Note: the PDK is modified. The flow below ran on IHP SG13G2 with a modified .lib file, in which the cells' delays, pin capacitances and power were randomly rescaled. The results are therefore not those of the original IHP SG13G2. The other PDK files (.lef, .gds, wire RC) are unchanged.

==> config.mk <==
export PLATFORM = ihp-sg13g2
export DESIGN_NAME = nap_countdown
export DESIGN_NICKNAME = d
export VERILOG_FILES = /design/src/rtl/nap_countdown.sv
export SDC_FILE = /design/constraint.sdc
export NUM_CORES = 1
export LEC_CHECK = 0
export ABC_AREA = 1
export BUFFER_PORTS_ARGS = -buffer_cell sg13g2_buf_4
export CORE_UTILIZATION = 55
export DETAILED_ROUTE_END_ITERATION = 6
export LIB_FILES = /design/modified/sg13g2_stdcell_typ_1p20V_25C.lib
export PLACE_DENSITY = 0.91
export SETUP_SLACK_MARGIN = 0.5
export SKIP_LAST_GASP = 1
export SLEW_MARGIN = 10
export SYNTH_ARGS = -nofsm -noshare
export SYNTH_HDL_FRONTEND = slang
export SYNTH_SLANG_ARGS = --single-unit
export TNS_END_PERCENT = 5
==> constraint.sdc <==
create_clock -name clock -period 2.8 [get_ports clock]
set_input_delay 0.14 -clock clock [delete_from_list [all_inputs] [get_ports clock]]
set_output_delay 0.14 -clock clock [all_outputs]
set_load 0.02 [all_outputs]
==> src/rtl/nap_countdown.sv <==
// Kitchen-style MM:SS countdown (max 9:59) with a timed alarm phase.
// Digits are BCD from a keypad selector; a rising completeSetting loads
// and starts the count, stop aborts a run or acknowledges the alarm.
//
// state  | meaning
// -------+---------------------------------------------------------------
// IDLE   | waiting for a load request; counters show last value / zero
// RUN    | counting down one second per tick
// ALARM  | count reached 0:00; alarm held for ALARM_SEC ticks or until stop
module nap_countdown #(
    parameter int unsigned ALARM_SEC = 10
) (
    input  logic       clock,
    input  logic       reset,
    input  logic       tick,
    input  logic [3:0] one_sec,
    input  logic [3:0] ten_sec,
    input  logic [3:0] one_min,
    input  logic       completeSetting,
    input  logic       stop,
    output logic [3:0] cnt_one_sec,
    output logic [3:0] cnt_ten_sec,
    output logic [3:0] cnt_one_min,
    output logic       running,
    output logic       alarm,
    output logic       load_err
);

    typedef enum logic [1:0] {
        S_IDLE  = 2'd0,
        S_RUN   = 2'd1,
        S_ALARM = 2'd2
    } state_t;

    localparam logic [4:0] ALARM_LAST = 5'(ALARM_SEC);

    state_t     state_q, state_d;
    logic [3:0] one_q, one_d;
    logic [3:0] ten_q, ten_d;
    logic [3:0] min_q, min_d;
    logic [3:0] alm_cnt_q, alm_cnt_d;
    logic       armed_q, armed_d;
    logic       running_q, running_d;
    logic       alarm_q, alarm_d;
    logic       load_err_q, load_err_d;

    logic       digits_ok;
    logic       digits_zero;
    logic       count_zero;
    logic       count_one;
    logic [4:0] alm_cnt_inc;

    assign digits_ok   = (one_sec <= 4'd9) && (ten_sec <= 4'd5) && (one_min <= 4'd9);
    assign digits_zero = (one_sec == 4'd0) && (ten_sec == 4'd0) && (one_min == 4'd0);
    assign count_zero  = (one_q == 4'd0) && (ten_q == 4'd0) && (min_q == 4'd0);
    assign count_one   = (one_q == 4'd1) && (ten_q == 4'd0) && (min_q == 4'd0);
    assign alm_cnt_inc = {1'b0, alm_cnt_q} + 5'd1;

    // Next-state, counter and output decode.
    always_comb begin
        state_d    = state_q;
        one_d      = one_q;
        ten_d      = ten_q;
        min_d      = min_q;
        alm_cnt_d  = alm_cnt_q;
        // Any low cycle re-arms the load request; a load attempt disarms it.
        armed_d    = armed_q | ~completeSetting;
        load_err_d = 1'b0;

        case (state_q)
            S_IDLE: begin
                if (!stop && completeSetting && armed_q) begin
                    armed_d = 1'b0;
                    if (digits_ok) begin
                        one_d = one_sec;
                        ten_d = ten_sec;
                        min_d = one_min;
                        if (digits_zero) begin
                            state_d   = S_ALARM;
                            alm_cnt_d = 4'd0;
                        end else begin
                            state_d = S_RUN;
                        end
                    end else begin
                        load_err_d = 1'b1;
                    end
                end
            end

            S_RUN: begin
                if (stop) begin
                    one_d   = 4'd0;
                    ten_d   = 4'd0;
                    min_d   = 4'd0;
                    state_d = S_IDLE;
                end else if (tick) begin
                    if (count_one || count_zero) begin
                        // Last second expires (zero guard keeps the count from wrapping).
                        one_d     = 4'd0;
                        ten_d     = 4'd0;
                        min_d     = 4'd0;
                        state_d   = S_ALARM;
                        alm_cnt_d = 4'd0;
                    end else if (one_q != 4'd0) begin
                        one_d = one_q - 4'd1;
                    end else begin
                        one_d = 4'd9;
                        if (ten_q != 4'd0) begin
                            ten_d = ten_q - 4'd1;
                        end else begin
                            ten_d = 4'd5;
                            min_d = min_q - 4'd1;
                        end
                    end
                end
            end

            S_ALARM: begin
                if (stop) begin
                    state_d   = S_IDLE;
                    alm_cnt_d = 4'd0;
                end else if (tick) begin
                    if (alm_cnt_inc >= ALARM_LAST) begin
                        state_d   = S_IDLE;
                        alm_cnt_d = 4'd0;
                    end else begin
                        alm_cnt_d = alm_cnt_inc[3:0];
                    end
                end
            end

            default: begin
                state_d   = S_IDLE;
                one_d     = 4'd0;
                ten_d     = 4'd0;
                min_d     = 4'd0;
                alm_cnt_d = 4'd0;
            end
        endcase

        running_d = (state_d == S_RUN);
        alarm_d   = (state_d == S_ALARM);
    end

    // State, counters and registered outputs; reset leaves the load tracker disarmed.
    always_ff @(posedge clock) begin
        if (reset) begin
            state_q    <= S_IDLE;
            one_q      <= 4'd0;
            ten_q      <= 4'd0;
            min_q      <= 4'd0;
            alm_cnt_q  <= 4'd0;
            armed_q    <= 1'b0;
            running_q  <= 1'b0;
            alarm_q    <= 1'b0;
            load_err_q <= 1'b0;
        end else begin
            state_q    <= state_d;
            one_q      <= one_d;
            ten_q      <= ten_d;
            min_q      <= min_d;
            alm_cnt_q  <= alm_cnt_d;
            armed_q    <= armed_d;
            running_q  <= running_d;
            alarm_q    <= alarm_d;
            load_err_q <= load_err_d;
        end
    end

    assign cnt_one_sec = one_q;
    assign cnt_ten_sec = ten_q;
    assign cnt_one_min = min_q;
    assign running     = running_q;
    assign alarm       = alarm_q;
    assign load_err    = load_err_q;

endmodule

==> ihp-sg13g2_excerpts/config.mk <==
# Excerpt of ihp-sg13g2/config.mk
# The design's config.mk overrides what is set with ?=.
export DONT_USE_CELLS += \
sg13g2_lgcp_1 \
sg13g2_sighold \
sg13g2_slgcp_1 \
sg13g2_dfrbp_2
export MIN_ROUTING_LAYER    ?= Metal2
export MAX_ROUTING_LAYER    ?= Metal5
==> ihp-sg13g2_excerpts/tech.lef <==
# Excerpt of ihp-sg13g2/lef/sg13g2_tech.lef
LAYER Metal1
  TYPE ROUTING ;
  DIRECTION HORIZONTAL ;
  PITCH 0.42 ;
  WIDTH 0.16 ;
END Metal1
LAYER Metal2
  TYPE ROUTING ;
  DIRECTION VERTICAL ;
  PITCH 0.48 ;
  WIDTH 0.20 ;
END Metal2
LAYER Metal3
  TYPE ROUTING ;
  DIRECTION HORIZONTAL ;
  PITCH 0.42 ;
  WIDTH 0.20 ;
END Metal3
LAYER Metal4
  TYPE ROUTING ;
  DIRECTION VERTICAL ;
  PITCH 0.48 ;
  WIDTH 0.20 ;
END Metal4
LAYER Metal5
  TYPE ROUTING ;
  DIRECTION HORIZONTAL ;
  PITCH 0.42 ;
  WIDTH 0.20 ;
END Metal5
# Excerpt of ihp-sg13g2/lef/sg13g2_stdcell.lef
SITE CoreSite
  CLASS CORE ;
  SIZE 0.48 BY 3.78 ;
END CoreSite
==> ihp-sg13g2_excerpts/setRC.tcl <==
# Excerpt of ihp-sg13g2/setRC.tcl
# kohm/um and pF/um, for estimates until the routed wires are extracted.
set_layer_rc -layer Metal2 -resistance 2.53519E-03 -capacitance 1.69121E-04
set_layer_rc -layer Metal3 -resistance 1.54329E-03 -capacitance 1.82832E-04
set_layer_rc -layer Metal4 -resistance 6.31424E-04 -capacitance 1.66454E-04
set_layer_rc -layer Metal5 -resistance 6.84051E-04 -capacitance 8.57431E-05
set_wire_rc -signal -resistance 2.07259E-03 -capacitance 1.73072E-04
set_wire_rc -clock -resistance 2.48603E-03 -capacitance 1.44812E-04
==> ihp-sg13g2_excerpts/modified/cells.lib <==
/* modified .lib (not the original values) */
/* Excerpt of the modified library that the flow read. Cells: for some kinds of gate, the type with
   the most instances after synthesis of run 1. Some cells of the worst setup path after synthesis
   of run 1 are included. Delay tables are given for some arcs of that path, cut to the rows and
   columns near its slews and loads. The other tables are samples, cut to their first index points.
   Other cells, attributes and tables are omitted. */
/* /design/modified/sg13g2_stdcell_typ_1p20V_25C.lib (modified) */
library (sg13g2_stdcell_typ_1p20V_25C) {
  delay_model : table_lookup;
  capacitive_load_unit (1,pf);
  leakage_power_unit : "1pW";
  time_unit : "1ns";
  voltage_unit : "1V";
  input_threshold_pct_fall : 50;
  input_threshold_pct_rise : 50;
  nom_voltage : 1.2;
  output_threshold_pct_fall : 50;
  output_threshold_pct_rise : 50;
  slew_lower_threshold_pct_fall : 20;
  slew_lower_threshold_pct_rise : 20;
  slew_upper_threshold_pct_fall : 80;
  slew_upper_threshold_pct_rise : 80;
  power_lut_template (POWER_7x7ds1) {
    variable_1 : input_transition_time;
    variable_2 : total_output_net_capacitance;
  }
  lu_table_template (TIMING_DELAY_7x7ds1) {
    variable_1 : input_net_transition;
    variable_2 : total_output_net_capacitance;
  }
  power_lut_template (passive_POWER_7x1ds1) {
    variable_1 : input_transition_time;
  }
  cell (sg13g2_a21oi_1) {
    area : 9.072;
    cell_leakage_power : 228.954;
    pin (Y) {
      direction : "output";
      function : "!((A1*A2)+B1)";
      max_capacitance : 0.3;
      timing () {
        related_pin : "A1";
        timing_sense : negative_unate;
        timing_type : combinational;
        cell_rise (TIMING_DELAY_7x7ds1) {
          index_1 ("0.0186, 0.0966");
          index_2 ("0.001, 0.0234");
          values ( \
            "0.0858457, 0.327026", \
            "0.132945, 0.386426" \
          );
        }
      }
    }
    pin (A1) {
      direction : "input";
      capacitance : 0.00331531;
    }
    pin (A2) {
      direction : "input";
      capacitance : 0.00335444;
    }
    pin (B1) {
      direction : "input";
      capacitance : 0.00316612;
    }
  }
  cell (sg13g2_buf_1) {
    area : 7.2576;
    cell_leakage_power : 189.745;
    pin (X) {
      direction : "output";
      function : "A";
      max_capacitance : 0.3;
    }
    pin (A) {
      direction : "input";
      capacitance : 0.00271607;
    }
  }
  cell (sg13g2_buf_4) {
    area : 14.5152;
    pin (X) {
      direction : "output";
      function : "A";
      max_capacitance : 1.2;
      timing () {
        related_pin : "A";
        timing_sense : positive_unate;
        timing_type : combinational;
        cell_fall (TIMING_DELAY_7x7ds1) {
          index_1 ("0.0186, 0.0966");
          index_2 ("0.001, 0.0936");
          values ( \
            "0.122391, 0.248226", \
            "0.195696, 0.323508" \
          );
        }
      }
    }
    pin (A) {
      direction : "input";
      capacitance : 0.00444258;
    }
  }
  cell (sg13g2_dfrbpq_1) {
    area : 48.9888;
    cell_leakage_power : 1153.77;
    pin (Q) {
      direction : "output";
      function : "IQ";
      max_capacitance : 0.3;
      timing () {
        related_pin : "CLK";
        timing_sense : non_unate;
        timing_type : rising_edge;
        cell_fall (TIMING_DELAY_7x7ds1) {
          index_1 ("0.0186, 0.0966, 0.174");
          index_2 ("0.039, 0.0648");
          values ( \
            "0.436278, 0.538538", \
            "0.504069, 0.606275", \
            "0.549206, 0.651379" \
          );
        }
      }
    }
    pin (CLK) {
      direction : "input";
      capacitance : 0.00276968;
      internal_power () {
        rise_power (passive_POWER_7x1ds1) {
          index_1 ("0.0186, 0.0966, 0.174");
          values ( \
            "0.00994212, 0.00959445, 0.00961821" \
          );
        }
      }
    }
    pin (D) {
      direction : "input";
      capacitance : 0.00141962;
    }
    pin (RESET_B) {
      direction : "input";
      capacitance : 0.00508666;
    }
    ff (IQ,IQN) {
      clear : "RESET_B'";
      clocked_on : "CLK";
      next_state : "D";
    }
  }
  cell (sg13g2_inv_1) {
    area : 5.4432;
    cell_leakage_power : 132.937;
    pin (Y) {
      direction : "output";
      function : "!(A)";
      max_capacitance : 0.3;
      timing () {
        related_pin : "A";
        timing_sense : negative_unate;
        timing_type : combinational;
        cell_rise (TIMING_DELAY_7x7ds1) {
          index_1 ("0.0186, 0.0966");
          index_2 ("0.001, 0.0234");
          values ( \
            "0.0296132, 0.122252", \
            "0.0573601, 0.183426" \
          );
        }
      }
    }
    pin (A) {
      direction : "input";
      capacitance : 0.00306817;
    }
  }
  cell (sg13g2_nand2_1) {
    area : 7.2576;
    cell_leakage_power : 113.744;
    pin (Y) {
      direction : "output";
      function : "!(A*B)";
      max_capacitance : 0.3;
    }
    pin (A) {
      direction : "input";
      capacitance : 0.00291479;
    }
    pin (B) {
      direction : "input";
      capacitance : 0.0030079;
    }
  }
  cell (sg13g2_nand2_2) {
    area : 10.8864;
    pin (Y) {
      direction : "output";
      function : "!(A*B)";
      max_capacitance : 0.6;
      timing () {
        related_pin : "A";
        timing_sense : negative_unate;
        timing_type : combinational;
        cell_fall (TIMING_DELAY_7x7ds1) {
          index_1 ("0.0966, 0.174");
          index_2 ("0.001, 0.0468");
          values ( \
            "0.0817559, 0.285407", \
            "0.101572, 0.345816" \
          );
        }
      }
    }
    pin (A) {
      direction : "input";
      capacitance : 0.00564754;
    }
    pin (B) {
      direction : "input";
      capacitance : 0.00577026;
    }
  }
  cell (sg13g2_nor2_1) {
    area : 7.2576;
    cell_leakage_power : 86.2404;
    pin (Y) {
      direction : "output";
      function : "!(A+B)";
      max_capacitance : 0.3;
      internal_power () {
        related_pin : "B";
        rise_power (POWER_7x7ds1) {
          index_1 ("0.0186, 0.0966, 0.174");
          index_2 ("0.001, 0.0234");
          values ( \
            "0.00279114, 0.00331319", \
            "0.0026869, 0.0029967", \
            "0.00287945, 0.00296906" \
          );
        }
      }
    }
    pin (A) {
      direction : "input";
      capacitance : 0.00331434;
    }
    pin (B) {
      direction : "input";
      capacitance : 0.00318178;
    }
  }
  cell (sg13g2_nor2b_2) {
    area : 12.7008;
    pin (Y) {
      direction : "output";
      function : "!(A+!B_N)";
      max_capacitance : 0.6;
      timing () {
        related_pin : "A";
        timing_sense : negative_unate;
        timing_type : combinational;
        cell_rise (TIMING_DELAY_7x7ds1) {
          index_1 ("0.0186, 0.0966");
          index_2 ("0.001, 0.0468");
          values ( \
            "0.044854, 0.2437", \
            "0.0749057, 0.295275" \
          );
        }
      }
    }
    pin (A) {
      direction : "input";
      capacitance : 0.0061821;
    }
    pin (B_N) {
      direction : "input";
      capacitance : 0.00292171;
    }
  }
  cell (sg13g2_o21ai_1) {
    area : 9.072;
    cell_leakage_power : 157.034;
    pin (Y) {
      direction : "output";
      function : "!((A1+A2)*B1)";
      max_capacitance : 0.3;
      timing () {
        related_pin : "A2";
        timing_sense : negative_unate;
        timing_type : combinational;
        cell_fall (TIMING_DELAY_7x7ds1) {
          index_1 ("0.0186, 0.0966, 0.174");
          index_2 ("0.001, 0.0234");
          values ( \
            "0.0448275, 0.152387", \
            "0.0713248, 0.192365", \
            "0.0858093, 0.225323" \
          );
        }
      }
      internal_power () {
        related_pin : "B1";
        rise_power (POWER_7x7ds1) {
          index_1 ("0.0186, 0.0966, 0.174");
          index_2 ("0.001, 0.0234, 0.039");
          values ( \
            "0.00279635, 0.00364434, 0.00363175", \
            "0.00254311, 0.00325461, 0.00331896", \
            "0.00278794, 0.00301576, 0.00324091" \
          );
        }
      }
    }
    pin (A1) {
      direction : "input";
      capacitance : 0.00370871;
    }
    pin (A2) {
      direction : "input";
      capacitance : 0.00367466;
    }
    pin (B1) {
      direction : "input";
      capacitance : 0.00353059;
    }
  }
  cell (sg13g2_tiehi) {
    area : 7.2576;
    cell_leakage_power : 73.7439;
    pin (L_HI) {
      direction : "output";
      function : "1";
    }
  }
  cell (sg13g2_xnor2_1) {
    area : 14.5152;
    cell_leakage_power : 296.046;
    pin (Y) {
      direction : "output";
      function : "!(A^B)";
      max_capacitance : 0.3;
      timing () {
        related_pin : "A";
        timing_sense : non_unate;
        timing_type : combinational;
        cell_rise (TIMING_DELAY_7x7ds1) {
          index_1 ("0.0186, 0.0966");
          index_2 ("0.001, 0.0234, 0.039");
          values ( \
            "0.0728908, 0.249796, 0.370305", \
            "0.109797, 0.292901, 0.413898" \
          );
        }
      }
    }
    pin (A) {
      direction : "input";
      capacitance : 0.00708346;
    }
    pin (B) {
      direction : "input";
      capacitance : 0.00641127;
    }
  }
}
# results with the modified .lib
# Word-level counts from Yosys, hierarchy flattened
# Cells that the tools add are included.
# word_totals
reg_bits,22
latchBits,0
ramBits,0
romBits,0
in_bits,17
output_inout_bits,15
wordCells,109
n_memories,0
# classes
n_addsub,4
n_mul,0
n_div,0
n_lt_le_gt_ge,4
n_eq_ne,15
shifts,0
mux,46
n_bitwise,5
n_reduce_logical,26
# op_table
op,count
$mux 4,29
$pmux 4 s3,4
$logic_not 4->1,6
$mux 2,9
$ne 2x2->1 const B,6
$sub 4x1->4 const B,3
$logic_and 1x1->1,10
$le 4x4->1 const B,2
$ne 4x4->1 const B,2
$reduce_bool 4->1,2
$reduce_and 7->1,1
$ne 3x3->1 const B,2
$pmux 2 s3,1
$reduce_and 6->1,1
$add 4x1->5 const B,1
$ge 5x4->1 const B,1
$reduce_and 5->1,1
$eq 2x1->1 const B,2
$eq 2x2->1 const B,2
$eq 4x1->1 const B,1
$le 4x3->1 const B,1
$not 1->1,4
$reduce_and 4->1,1
$mux 1,3
5 further kinds,5

# Longest topological paths before layout
# Gate-level depths: netlist of run 1.
# depth
word_depth,9
mapped_depth,12
mapped_depth_nobuf,11

# Worst setup path before layout of run 1
# No wires, ideal clock.
# synth_path
path_type,flip-flop to flip-flop
startpoint,"register ten_q[0], in the netlist cnt_ten_sec[0]"
endpoint,"register min_q[0], in the netlist cnt_one_min[0]"
setup_ns,0.225
t_arrival_ns,1.984
required_time_ns,2.575
path_slack_ns,0.591
path_stages_with_launch,11
path_buffers,1
period_less_slack_ns,2.209
path_cell_list,dfrbpq_1 nor2_2 nand3_1 nor2_2 nand2_2 nand2_2 o21ai_1 buf_4 nor2b_2 nand2_1 nor2b_1
# synth_between
elab_chain_len,8
elab_cells_between_ends,14
cone_classes,2 x eq/ne; 4 x mux; 8 x reduce/logical
# synth_rtl
item,line,source
from (decl),39,"logic [3:0] ten_q, ten_d;"
from (signal assigned),160,ten_q <= ten_d;
$logic_not 4->1,"55, 56",
$logic_and 1x1->1 (on tied branches) (2 in series),"56, 55",
$logic_or 1x1->1,97,if (count_one || count_zero) begin
$mux 4,97,
$mux 4,96,end else if (tick) begin
$mux 4,91,if (stop) begin
$pmux 4 s3,70,case (state_q)
to (signal assigned),161,min_q <= min_d;
to (decl),40,"logic [3:0] min_q, min_d;"
# Several ways; a longest one is shown, not always the timed one. The select of a mux whose other input is x is not followed.
# A chain may end at the register's enable or synchronous reset.

# Final worst setup path of run 1
# layout_path
startpoint,"register ten_q[1], in the netlist cnt_ten_sec[1]"
endpoint,"register min_q[0], in the netlist cnt_one_min[0]"
# Same word-level chain as after synthesis.

# Cells and area after synthesis of run 1, for the excerpt's cell types
# synth_cell_usage
cell,count,total_area_um2
inv_1,31,168.7
nor2_1,30,217.7
o21ai_1,25,226.8
dfrbpq_1,20,979.8
nand2_1,20,145.2
a21oi_1,11,99.8
xnor2_1,7,101.6
nand2_2,3,32.7
buf_1,2,14.5
buf_4,1,14.5
nor2b_2,1,12.7
tiehi,1,7.3
other types (12),42,415.4
total,194,2436.6

# Worst setup path after synthesis of run 1, arc by arc
# No wires, ideal clock.
# synth_path_start
path_type,flip-flop to flip-flop
launch_clk_at_ns,0.0000
# synth_arcs
cell,arc,edge_in_out,in_slew_ns,load_pF,cell_delay_ns
dfrbpq_1,CLK -> Q,rise -> fall,0.0000,0.0402,0.4247
nor2_2,A -> Y,fall -> rise,0.2300,0.0123,0.1863
nand3_1,A -> Y,rise -> fall,0.1444,0.0088,0.2270
nor2_2,B -> Y,fall -> rise,0.1914,0.0057,0.1249
nand2_2,A -> Y,rise -> fall,0.1029,0.0116,0.1314
nand2_2,A -> Y,fall -> rise,0.1013,0.0182,0.1242
o21ai_1,A2 -> Y,rise -> fall,0.1020,0.0042,0.0901
buf_4,A -> X,fall -> fall,0.0723,0.0291,0.2116
nor2b_2,A -> Y,fall -> rise,0.0752,0.0280,0.1932
nand2_1,B -> Y,rise -> fall,0.1999,0.0024,0.1432
nor2b_1,B_N -> Y,fall -> fall,0.0818,0.0014,0.1271
# synth_capture
t_arrival_ns,1.9836
required_time_ns,2.5750
path_slack_ns,0.5914

# results with the modified .lib
==> results.json, run 1 <==
{
  "drv_fanout": 0,
  "fin_skew_ps": 15.0,
  "synth.distinct_cells": 24,
  "rr_endpoint": "cnt_one_min[0]",
  "r2r_setup_slack_ps": 460,
  "cts_sinks": 20,
  "post_drt_wl_per_cell_um": 18.4,
  "arrival_ps": 2600,
  "worstMarginPinSlew_ps": 445,
  "cts_root_buf": "buf_2",
  "hold_class": "primary input to flip-flop",
  "via_count": 1403,
  "finalNetCount": 289,
  "core_sq_um": 4260,
  "maxCapViolCount": 0,
  "hold_depth": 3,
  "die_h_um": 102,
  "wl_metal2_mm": 2.77,
  "synth.avg_cell_area_sq_um": 12.6,
  "io_buffers": 31,
  "dr.pass1.iters": 4,
  "dr_wl_metal4_um": 246,
  "clk_path_buf_depth": 2,
  "netlist_top_cells_area": "dfrbpq_1, o21ai_1, nor2_1",
  "antenna_found_initial": 0,
  "powerDensity_nw_per_um2": 163,
  "rsz0062_at_grt": "true",
  "peakVddDrop_uv": 1400,
  "area_delta_synth_final_pct": 35.4,
  "multi_input_area_sq_um": 1270,
  "ff_latch_area_sq_um": 994,
  "ys_ff_latch": 20,
  "rows": 17,
  "setup_viol": 0,
  "min_period_ps": 2340,
  "min_from": "one_sec[2]",
  "drtAntennaViolNets": 0,
  "drc": 0,
  "drt_iter0_markers": 116,
  "status": "finished, final reports clean",
  "yosys.area.top_type": "dfrbpq_1",
  "layout.filler_cells": 196,
  "synth_area_sq_um": 2440,
  "crit_fanout": 8,
  "yosysSeqAreaShare": 0.402,
  "slew_headroom": 0.823,
  "drive_gt1_frac": 0.248,
  "numCtsBuffers": 5,
  "cts_tree": "done",
  "required_ps": 3070,
  "grt_pass1_wl_mm": 8.00,
  "power.leakage_uw": 0.124,
  "antenna-diode-count": 0,
  "startpoint_type": "flip-flop",
  "slew_violations": 0,
  "die_w_um": 102,
  "routed.top_layer": "Metal4",
  "pin_count": 32,
  "syn_inst": 194,
  "cts-htree-levels": 2,
  "end_kind": "flip-flop",
  "overflow": 0,
  "drt-total-wl_mm": 4.98,
  "yosysWarnings": 1,
  "nWellTaps": 0,
  "start_util": 0.572,
  "grt_max_degree": 9,
  "dp_hpwl_mm": 3.72,
  "ff2ff_path_depth": 9,
  "insertion_delay_ps": 450,
  "avgViaCountPerCell": 5.20,
  "tns_ps": 0,
  "grt_pass1_vias": 1390,
  "regToRegStartpoint": "cnt_ten_sec[1]",
  "grt_use_total": 0.0688,
  "gp_congestion": 0.480,
  "path_class": "flip-flop to flip-flop",
  "die_area_sq_um": 10300,
  "holdPathEnd": "cnt_one_sec[2]",
  "synthDominantCellAreaShare": 0.402,
  "finalCritPeriodShare": 0.834,
  "synthFlopType": "dfrbpq_1",
  "power_uw": 539,
  "fmax_mhz": 428,
  "hold_violations": 0,
  "clkTransAtPathRegs_ps": 120,
  "wl_metal3_mm": 1.96
}
-- cell type report --
| cell class | instances | area share |
|---|---|---|
| repair buffers | 55 | 0.199 |
| inverters | 33 | 0.0572 |
| clock buffers | 5 | 0.0138 |
| tie cells | 20 | 0.0440 |
| flip-flops and latches | 20 | 0.301 |
| multi-input cells | 137 | 0.385 |
-- synthesized netlist by cell type (2+ instances only) --
cell	count
buf_1	2
nand2_1	20
inv_1	31
nor3_1	11
a22oi_1	3
nor2_2	5
o21ai_1	25
nand2b_1	2
a21oi_1	11
xnor2_1	7
nand2_2	3
nand3_1	2
dfrbpq_1	20
nor2b_1	13
nor2_1	30
-- worst max path at each step --
stage,from,cells past startpoint,to
finish,cnt_ten_sec[1],9,cnt_one_min[0]
CTS,running,9,cnt_ten_sec[1]
global placement,cnt_ten_sec[0],9,cnt_one_min[2]
floorplan,cnt_ten_sec[0],10,cnt_one_min[0]
global route,cnt_ten_sec[1],9,cnt_one_min[3]
detailed placement,running,9,cnt_one_min[0]
-- power breakdown --
group	switching (uW)	internal, uW	total (uW)
Combinational	32.4	41.8	74.3
Sequential	2.28	346	348
Clock	60.0	56.3	116
-- what timing repair did --
item,in CTS,in global routing
endpoints found under the setup margin,10,12
hold endpoints to repair,4,0
resized for setup,0,19
pin swaps,1,10
hold buffers,3,0
setup buffers,2,17
-- sequential cells by signal, indices dropped and copies added, names as in the netlist --
name         flops
load_err         1
state_q          1
cnt_ten_sec      4
cnt_one_min      4
cnt_one_sec      4
alm_cnt_q        4
running          1
armed_q          1
-- cells in the final DEF (no fill, tap or decap), drive strengths merged --
master / instances
nor2: 35
dfrbpq: 20
xnor2: 7
tiehi: 20
nor4: 1
a221oi: 1
buf: 57
xor2: 1
nor3: 12
o21ai: 25
nor2b: 14
dlygate4sd3: 3
nand2: 23
nand2b: 2
nand3: 2
a21oi: 11
inv: 33
a22oi: 3
-- critical path, stage by stage, from the launching register on --
cell,delay [ps]
dfrbpq_2,410
nor2_2,140
nand3_1,280
nor2_2,150
nand2_2,170
nand2_2,160
o21ai_1,180
nor2b_2,360
nand2_2,170
nor2b_1,150
-- metrics by stage --
stage	worst slack [ps]	util	cells	hold WS [ps]	area, sq um
finish	465	0.775	270	153	3300
global route	283	0.775	270	145	3300
CTS	410	0.733	253	125	3120
detailed placement	360	0.707	243	482	3010
global placement	453	0.707	243	476	3010
floorplan	591	-	213	237	2570
-- logic make-up (layout without fill, tap and decap cells) --
logic type                Yosys count  in the layout  share of synthesized area
other                               1             20                    0.00298
buffers and inverters              36             93                     0.0886
and+or+nand+nor                    89             89                      0.305
DFF                                20             20                      0.402
AOI/OAI and AO/OA                  40             40                      0.153
xor gates and xnor gates            8              8                     0.0477
-- layer usage --
layer,vias up,GRT usage
Metal1,761,-
Metal2,597,0.187
Metal3,45,0.0977
Metal4,0,0.00376
Metal5,-,0
Power figures use the tool's default switching activity.
==> run 2, diff against run 1 <==
Settings changed: CORE_UTILIZATION 55 to 49, PLACE_DENSITY 0.91 to 0.86.
Clock period 2.8 ns to 2.1 ns, I/O delays scaled along.
# results with the modified .lib
==> run 2 against run 1 <==
The flow now finishes with violations (negative setup slack). Fmax grew 8.4%. Combinational power grew 30%. Hold slack gained 14 ps. Power grew 52%. Highest routed layer is now Metal5. Clock skew shrank 9.3 ps. Global-route usage shrank 0.33 points. Count of clock-buffer cells in the layout grew 3. Die area grew 8.0%.
==> results.json, run 2 (synthesized netlist as in run 1, its figures left out) <==
{
  "finalCritPeriodShare": 1.03,
  "crit_fanout": 8,
  "slew_violations": 0,
  "drive_gt1_frac": 0.219,
  "drt-total-wl_mm": 5.01,
  "min_period_ps": 2150,
  "startpoint_type": "flip-flop",
  "dp_hpwl_mm": 3.94,
  "drtAntennaViolNets": 0,
  "die_h_um": 106,
  "core_sq_um": 4770,
  "clk_path_buf_depth": 2,
  "overflow": 0,
  "dr.pass1.iters": 4,
  "area_delta_synth_final_pct": 36.8,
  "layout.filler_cells": 254,
  "path_class": "flip-flop to flip-flop",
  "nWellTaps": 0,
  "slew_headroom": 0.831,
  "clkTransAtPathRegs_ps": 90,
  "hold_violations": 0,
  "grt_pass1_wl_mm": 8.19,
  "die_w_um": 106,
  "worstMarginPinSlew_ps": 424,
  "numCtsBuffers": 5,
  "grt_pass1_vias": 1424,
  "die_area_sq_um": 11100,
  "arrival_ps": 2360,
  "ff_latch_area_sq_um": 991,
  "peakVddDrop_uv": 2460,
  "antenna_found_initial": 0,
  "post_drt_wl_per_cell_um": 18.3,
  "cts-htree-levels": 2,
  "fin_skew_ps": 5.63,
  "multi_input_area_sq_um": 1260,
  "cts_sinks": 20,
  "drt_iter0_markers": 55,
  "wl_metal2_mm": 2.73,
  "hold_class": "primary input to flip-flop",
  "via_count": 1406,
  "drv_fanout": 0,
  "io_buffers": 31,
  "final_common_cell": "buf_4",
  "grt_use_total": 0.0656,
  "drc": 0,
  "setup_viol": 9,
  "required_ps": 2310,
  "power.leakage_uw": 0.157,
  "gp_congestion": 0.483,
  "antenna-diode-count": 0,
  "maxCapViolCount": 0,
  "layout_common_cells": "buf_4, inv_1, nor2_1, o21ai_1, buf_1",
  "cts_root_buf": "buf_4",
  "cts_tree": "done",
  "rows": 18,
  "insertion_delay_ps": 410,
  "rsz0062_at_grt": "true",
  "end_kind": "flip-flop",
  "finalNetCount": 290,
  "status": "complete, but fails checks",
  "holdWs_ps": 167,
  "pin_count": 32,
  "violations": "negative setup slack",
  "start_util": 0.511,
  "powerDensity_nw_per_um2": 245,
  "worst_slack_ps": -53.4,
  "avgViaCountPerCell": 5.13,
  "dr_wl_metal4_um": 238,
  "wl_metal3_mm": 2.02,
  "fmax_mhz": 464,
  "dp_slack_ps": -16.7,
  "grt_max_degree": 9
}
[run 2: layer usage]
layer   GRT usage  vias to the layer above  part of all wire
Metal5          0                        -            0.0040
Metal3     0.0977                       40              0.40
Metal2      0.173                      593              0.55
Metal4    0.00177                        2             0.048
Metal1          -                      771                 -
[run 2: worst paths after layout]
| kind | from | end | slack (ps) | cells after the start |
|---|---|---|---|---|
| setup / recovery | cnt_ten_sec[1] | cnt_one_min[3] | -50 | 9 |
| setup reg to reg | cnt_ten_sec[1] | cnt_one_min[3] | -50 | 9 |
| hold / removal | one_sec[1] | cnt_one_sec[1] | 170 | 3 |
| hold reg to reg | cnt_ten_sec[3] | cnt_ten_sec[3] | 600 | 2 |
[run 2: report_power, final]
part	internal (uW)	switching [uW]	total, uW
clock network	165	89.4	255
registers	463	2.04	465
logic	53.8	42.9	96.8
total	682	134	817
[run 2: critical path, cell delays in order, from the launching register on]
cell      delay, ps
dfrbpq_2        380
nor2_2          120
nand3_1         250
nor2_2          150
nand2_2         180
nand2_2         100
o21ai_1         120
nor2b_2         320
nand2_1         160
nor2b_1         160
[run 2: what timing repair did]
action | 4_1_cts | 5_1_grt
endpoints found under the setup margin | 18 | 21
gates cloned | 0 | 0
gates resized for setup | 2 | 4
setup buffers | 1 | 3
pin swaps | 3 | 2
hold buffers | 2 | 1
endpoints found under the hold margin | 4 | 1
[run 2: layout make-up]
class / instances / share of cell area
multi-input combinational: 137 / 0.377
timing repair buffer: 56 / 0.198
sequential: 20 / 0.297
inverter: 33 / 0.0561
clock buffer: 8 / 0.0283
tie: 20 / 0.0435
[run 2: through the flow]
| step | cell area [sq um] | util | total power, uW | setup TNS [ps] | cells |
|---|---|---|---|---|---|
| floorplan | 2590 | - | 520 | -91.2 | 213 |
| global placement | 3140 | 0.658 | 563 | -0.314 | 259 |
| detailed placement | 3140 | 0.658 | 565 | -17.9 | 259 |
| CTS | 3280 | 0.688 | 817 | -28.9 | 270 |
| global route | 3330 | 0.699 | 847 | -2320 | 274 |
| finish | 3330 | 0.699 | 817 | -289 | 274 |
==> run 3, diff against run 2 <==
Settings changed: SETUP_SLACK_MARGIN 0.5 to 0.15.
# results with the modified .lib
==> run 3 against run 2 <==
Power down 0.16%. Die area did not move. Critical endpoint unchanged. Clock skew is 1.7 ps lower. The run still ends with negative setup slack unresolved.
==> results.json, run 3 (synthesized netlist as in run 1, its figures left out) <==
{
  "ff2ff_path_depth": 9,
  "wl_metal2_mm": 2.68,
  "fmax_mhz": 461,
  "via_count": 1395,
  "cts-htree-levels": 2,
  "insertion_delay_ps": 420,
  "antenna_found_initial": 0,
  "end_kind": "flip-flop",
  "worst_slack_ps": -67.0,
  "area_delta_synth_final_pct": 36.1,
  "gp_congestion": 0.483,
  "grt_use_total": 0.0648,
  "nWellTaps": 0,
  "slew_violations": 0,
  "clkTransAtPathRegs_ps": 80,
  "cts_root_buf": "buf_4",
  "finalCritPeriodShare": 1.03,
  "regToRegStartpoint": "cnt_ten_sec[1]",
  "maxCapViolCount": 0,
  "startpoint_type": "flip-flop",
  "worstMarginPinSlew_ps": 435,
  "placedCellCount": 259,
  "setup_viol": 9,
  "min_period_ps": 2170,
  "path_class": "flip-flop to flip-flop",
  "required_ps": 2320,
  "grt_pass1_vias": 1427,
  "overflow": 0,
  "clk_path_buf_depth": 2,
  "hold_violations": 0,
  "finalInstanceArea_sq_um": 3320,
  "drtAntennaViolNets": 0,
  "drt-total-wl_mm": 4.86,
  "status": "complete, but fails checks",
  "avgViaCountPerCell": 5.11,
  "grt_max_degree": 9,
  "peakVddDrop_uv": 2480,
  "io_buffers": 31,
  "cts_sinks": 20,
  "die_h_um": 106,
  "cts_tree": "done",
  "rr_endpoint": "cnt_one_min[3]",
  "layout_common_cells": "buf_4, inv_1, nor2_1, o21ai_1, buf_1",
  "numCtsBuffers": 5,
  "dp_hpwl_mm": 3.94,
  "violations": "negative setup slack",
  "final_common_cell": "buf_4",
  "min_from": "ten_sec[2]",
  "drv_fanout": 0,
  "core_sq_um": 4770,
  "slew_headroom": 0.827,
  "power.leakage_uw": 0.158,
  "grt_pass1_wl_mm": 8.13,
  "drt_iter0_markers": 78,
  "die_w_um": 106,
  "arrival_ps": 2380,
  "place_area_sq_um": 3140,
  "dr.pass1.iters": 4,
  "drc": 0,
  "hold_class": "primary input to flip-flop",
  "powerDensity_nw_per_um2": 246,
  "power_uw": 815,
  "start_util": 0.511,
  "holdPathEnd": "cnt_ten_sec[2]",
  "pin_count": 32,
  "wl_metal3_mm": 2.01,
  "drive_gt1_frac": 0.220,
  "post_drt_wl_per_cell_um": 17.8,
  "finalNetCount": 289,
  "crit_fanout": 8,
  "die_area_sq_um": 11100,
  "hold_depth": 5,
  "antenna-diode-count": 0,
  "utilization": 0.696,
  "r2r_setup_slack_ps": -70,
  "rows": 18,
  "dr_wl_metal4_um": 167,
  "dp_slack_ps": -16.7,
  "fin_cells": 273,
  "rsz0062_at_grt": "true",
  "fin_skew_ps": 3.97
}
## run 3: through the flow
step / setup TNS, ps / hold slack [ps]
2_1_floorplan: -91.2 / 202
3_3_place_gp: -0.314 / 439
3_5_place_dp: -17.9 / 434
4_1_cts: -28.9 / 148
5_1_grt: -2170 / 156
6_report: -335 / 163
## run 3: what timing repair did
action	in CTS	in global routing
pin swaps	3	2
hold buffers	2	0
setup buffers	1	3
endpoints found under the setup margin	16	17
resized for setup	2	4
endpoints found under the hold margin	4	0
## run 3: report_power, final
| group | internal (uW) | total, uW | switching [uW] |
|---|---|---|---|
| sequential | 463 | 465 | 2.03 |
| clock | 165 | 255 | 90.3 |
| combinational | 52.2 | 94.6 | 42.4 |
## run 3: worst max-delay path by stage
stage | start | end | cells past startpoint
2_1_floorplan | cnt_ten_sec[0] | cnt_one_min[3] | 10
3_3_place_gp | cnt_ten_sec[1] | alm_cnt_q[3] | 8
3_5_place_dp | cnt_ten_sec[1] | alm_cnt_q[3] | 8
4_1_cts | cnt_ten_sec[1] | cnt_one_min[3] | 9
5_1_grt | cnt_ten_sec[1] | cnt_one_min[3] | 9
6_report | cnt_ten_sec[1] | cnt_one_min[3] | 9
## run 3: worst max-delay path, stage by stage, from the launching register on
cell and delay [ps]:
dfrbpq_2 380, nor2_2 120, nand3_1 260, nor2_2 150, nand2_2 180, nand2_2 100
o21ai_1 120, nor2b_2 320, nand2_1 160, nor2b_1 160
## run 3: layout make-up
| type | instances | area [sq um] |
|---|---|---|
| multi-input combinational | 137 | 1260 |
| fill | 254 | 1450 |
| inverter | 33 | 187 |
| tie | 20 | 145 |
| timing repair buffer | 55 | 644 |
| sequential | 20 | 991 |
| clock buffer | 8 | 94.3 |
## run 3: layer usage
metal	vias up	part of all wire	track usage
Metal1	768	-	-
Metal4	0	0.034	0
Metal5	-	0	0
Metal3	36	0.41	0.0977
Metal2	591	0.55	0.171
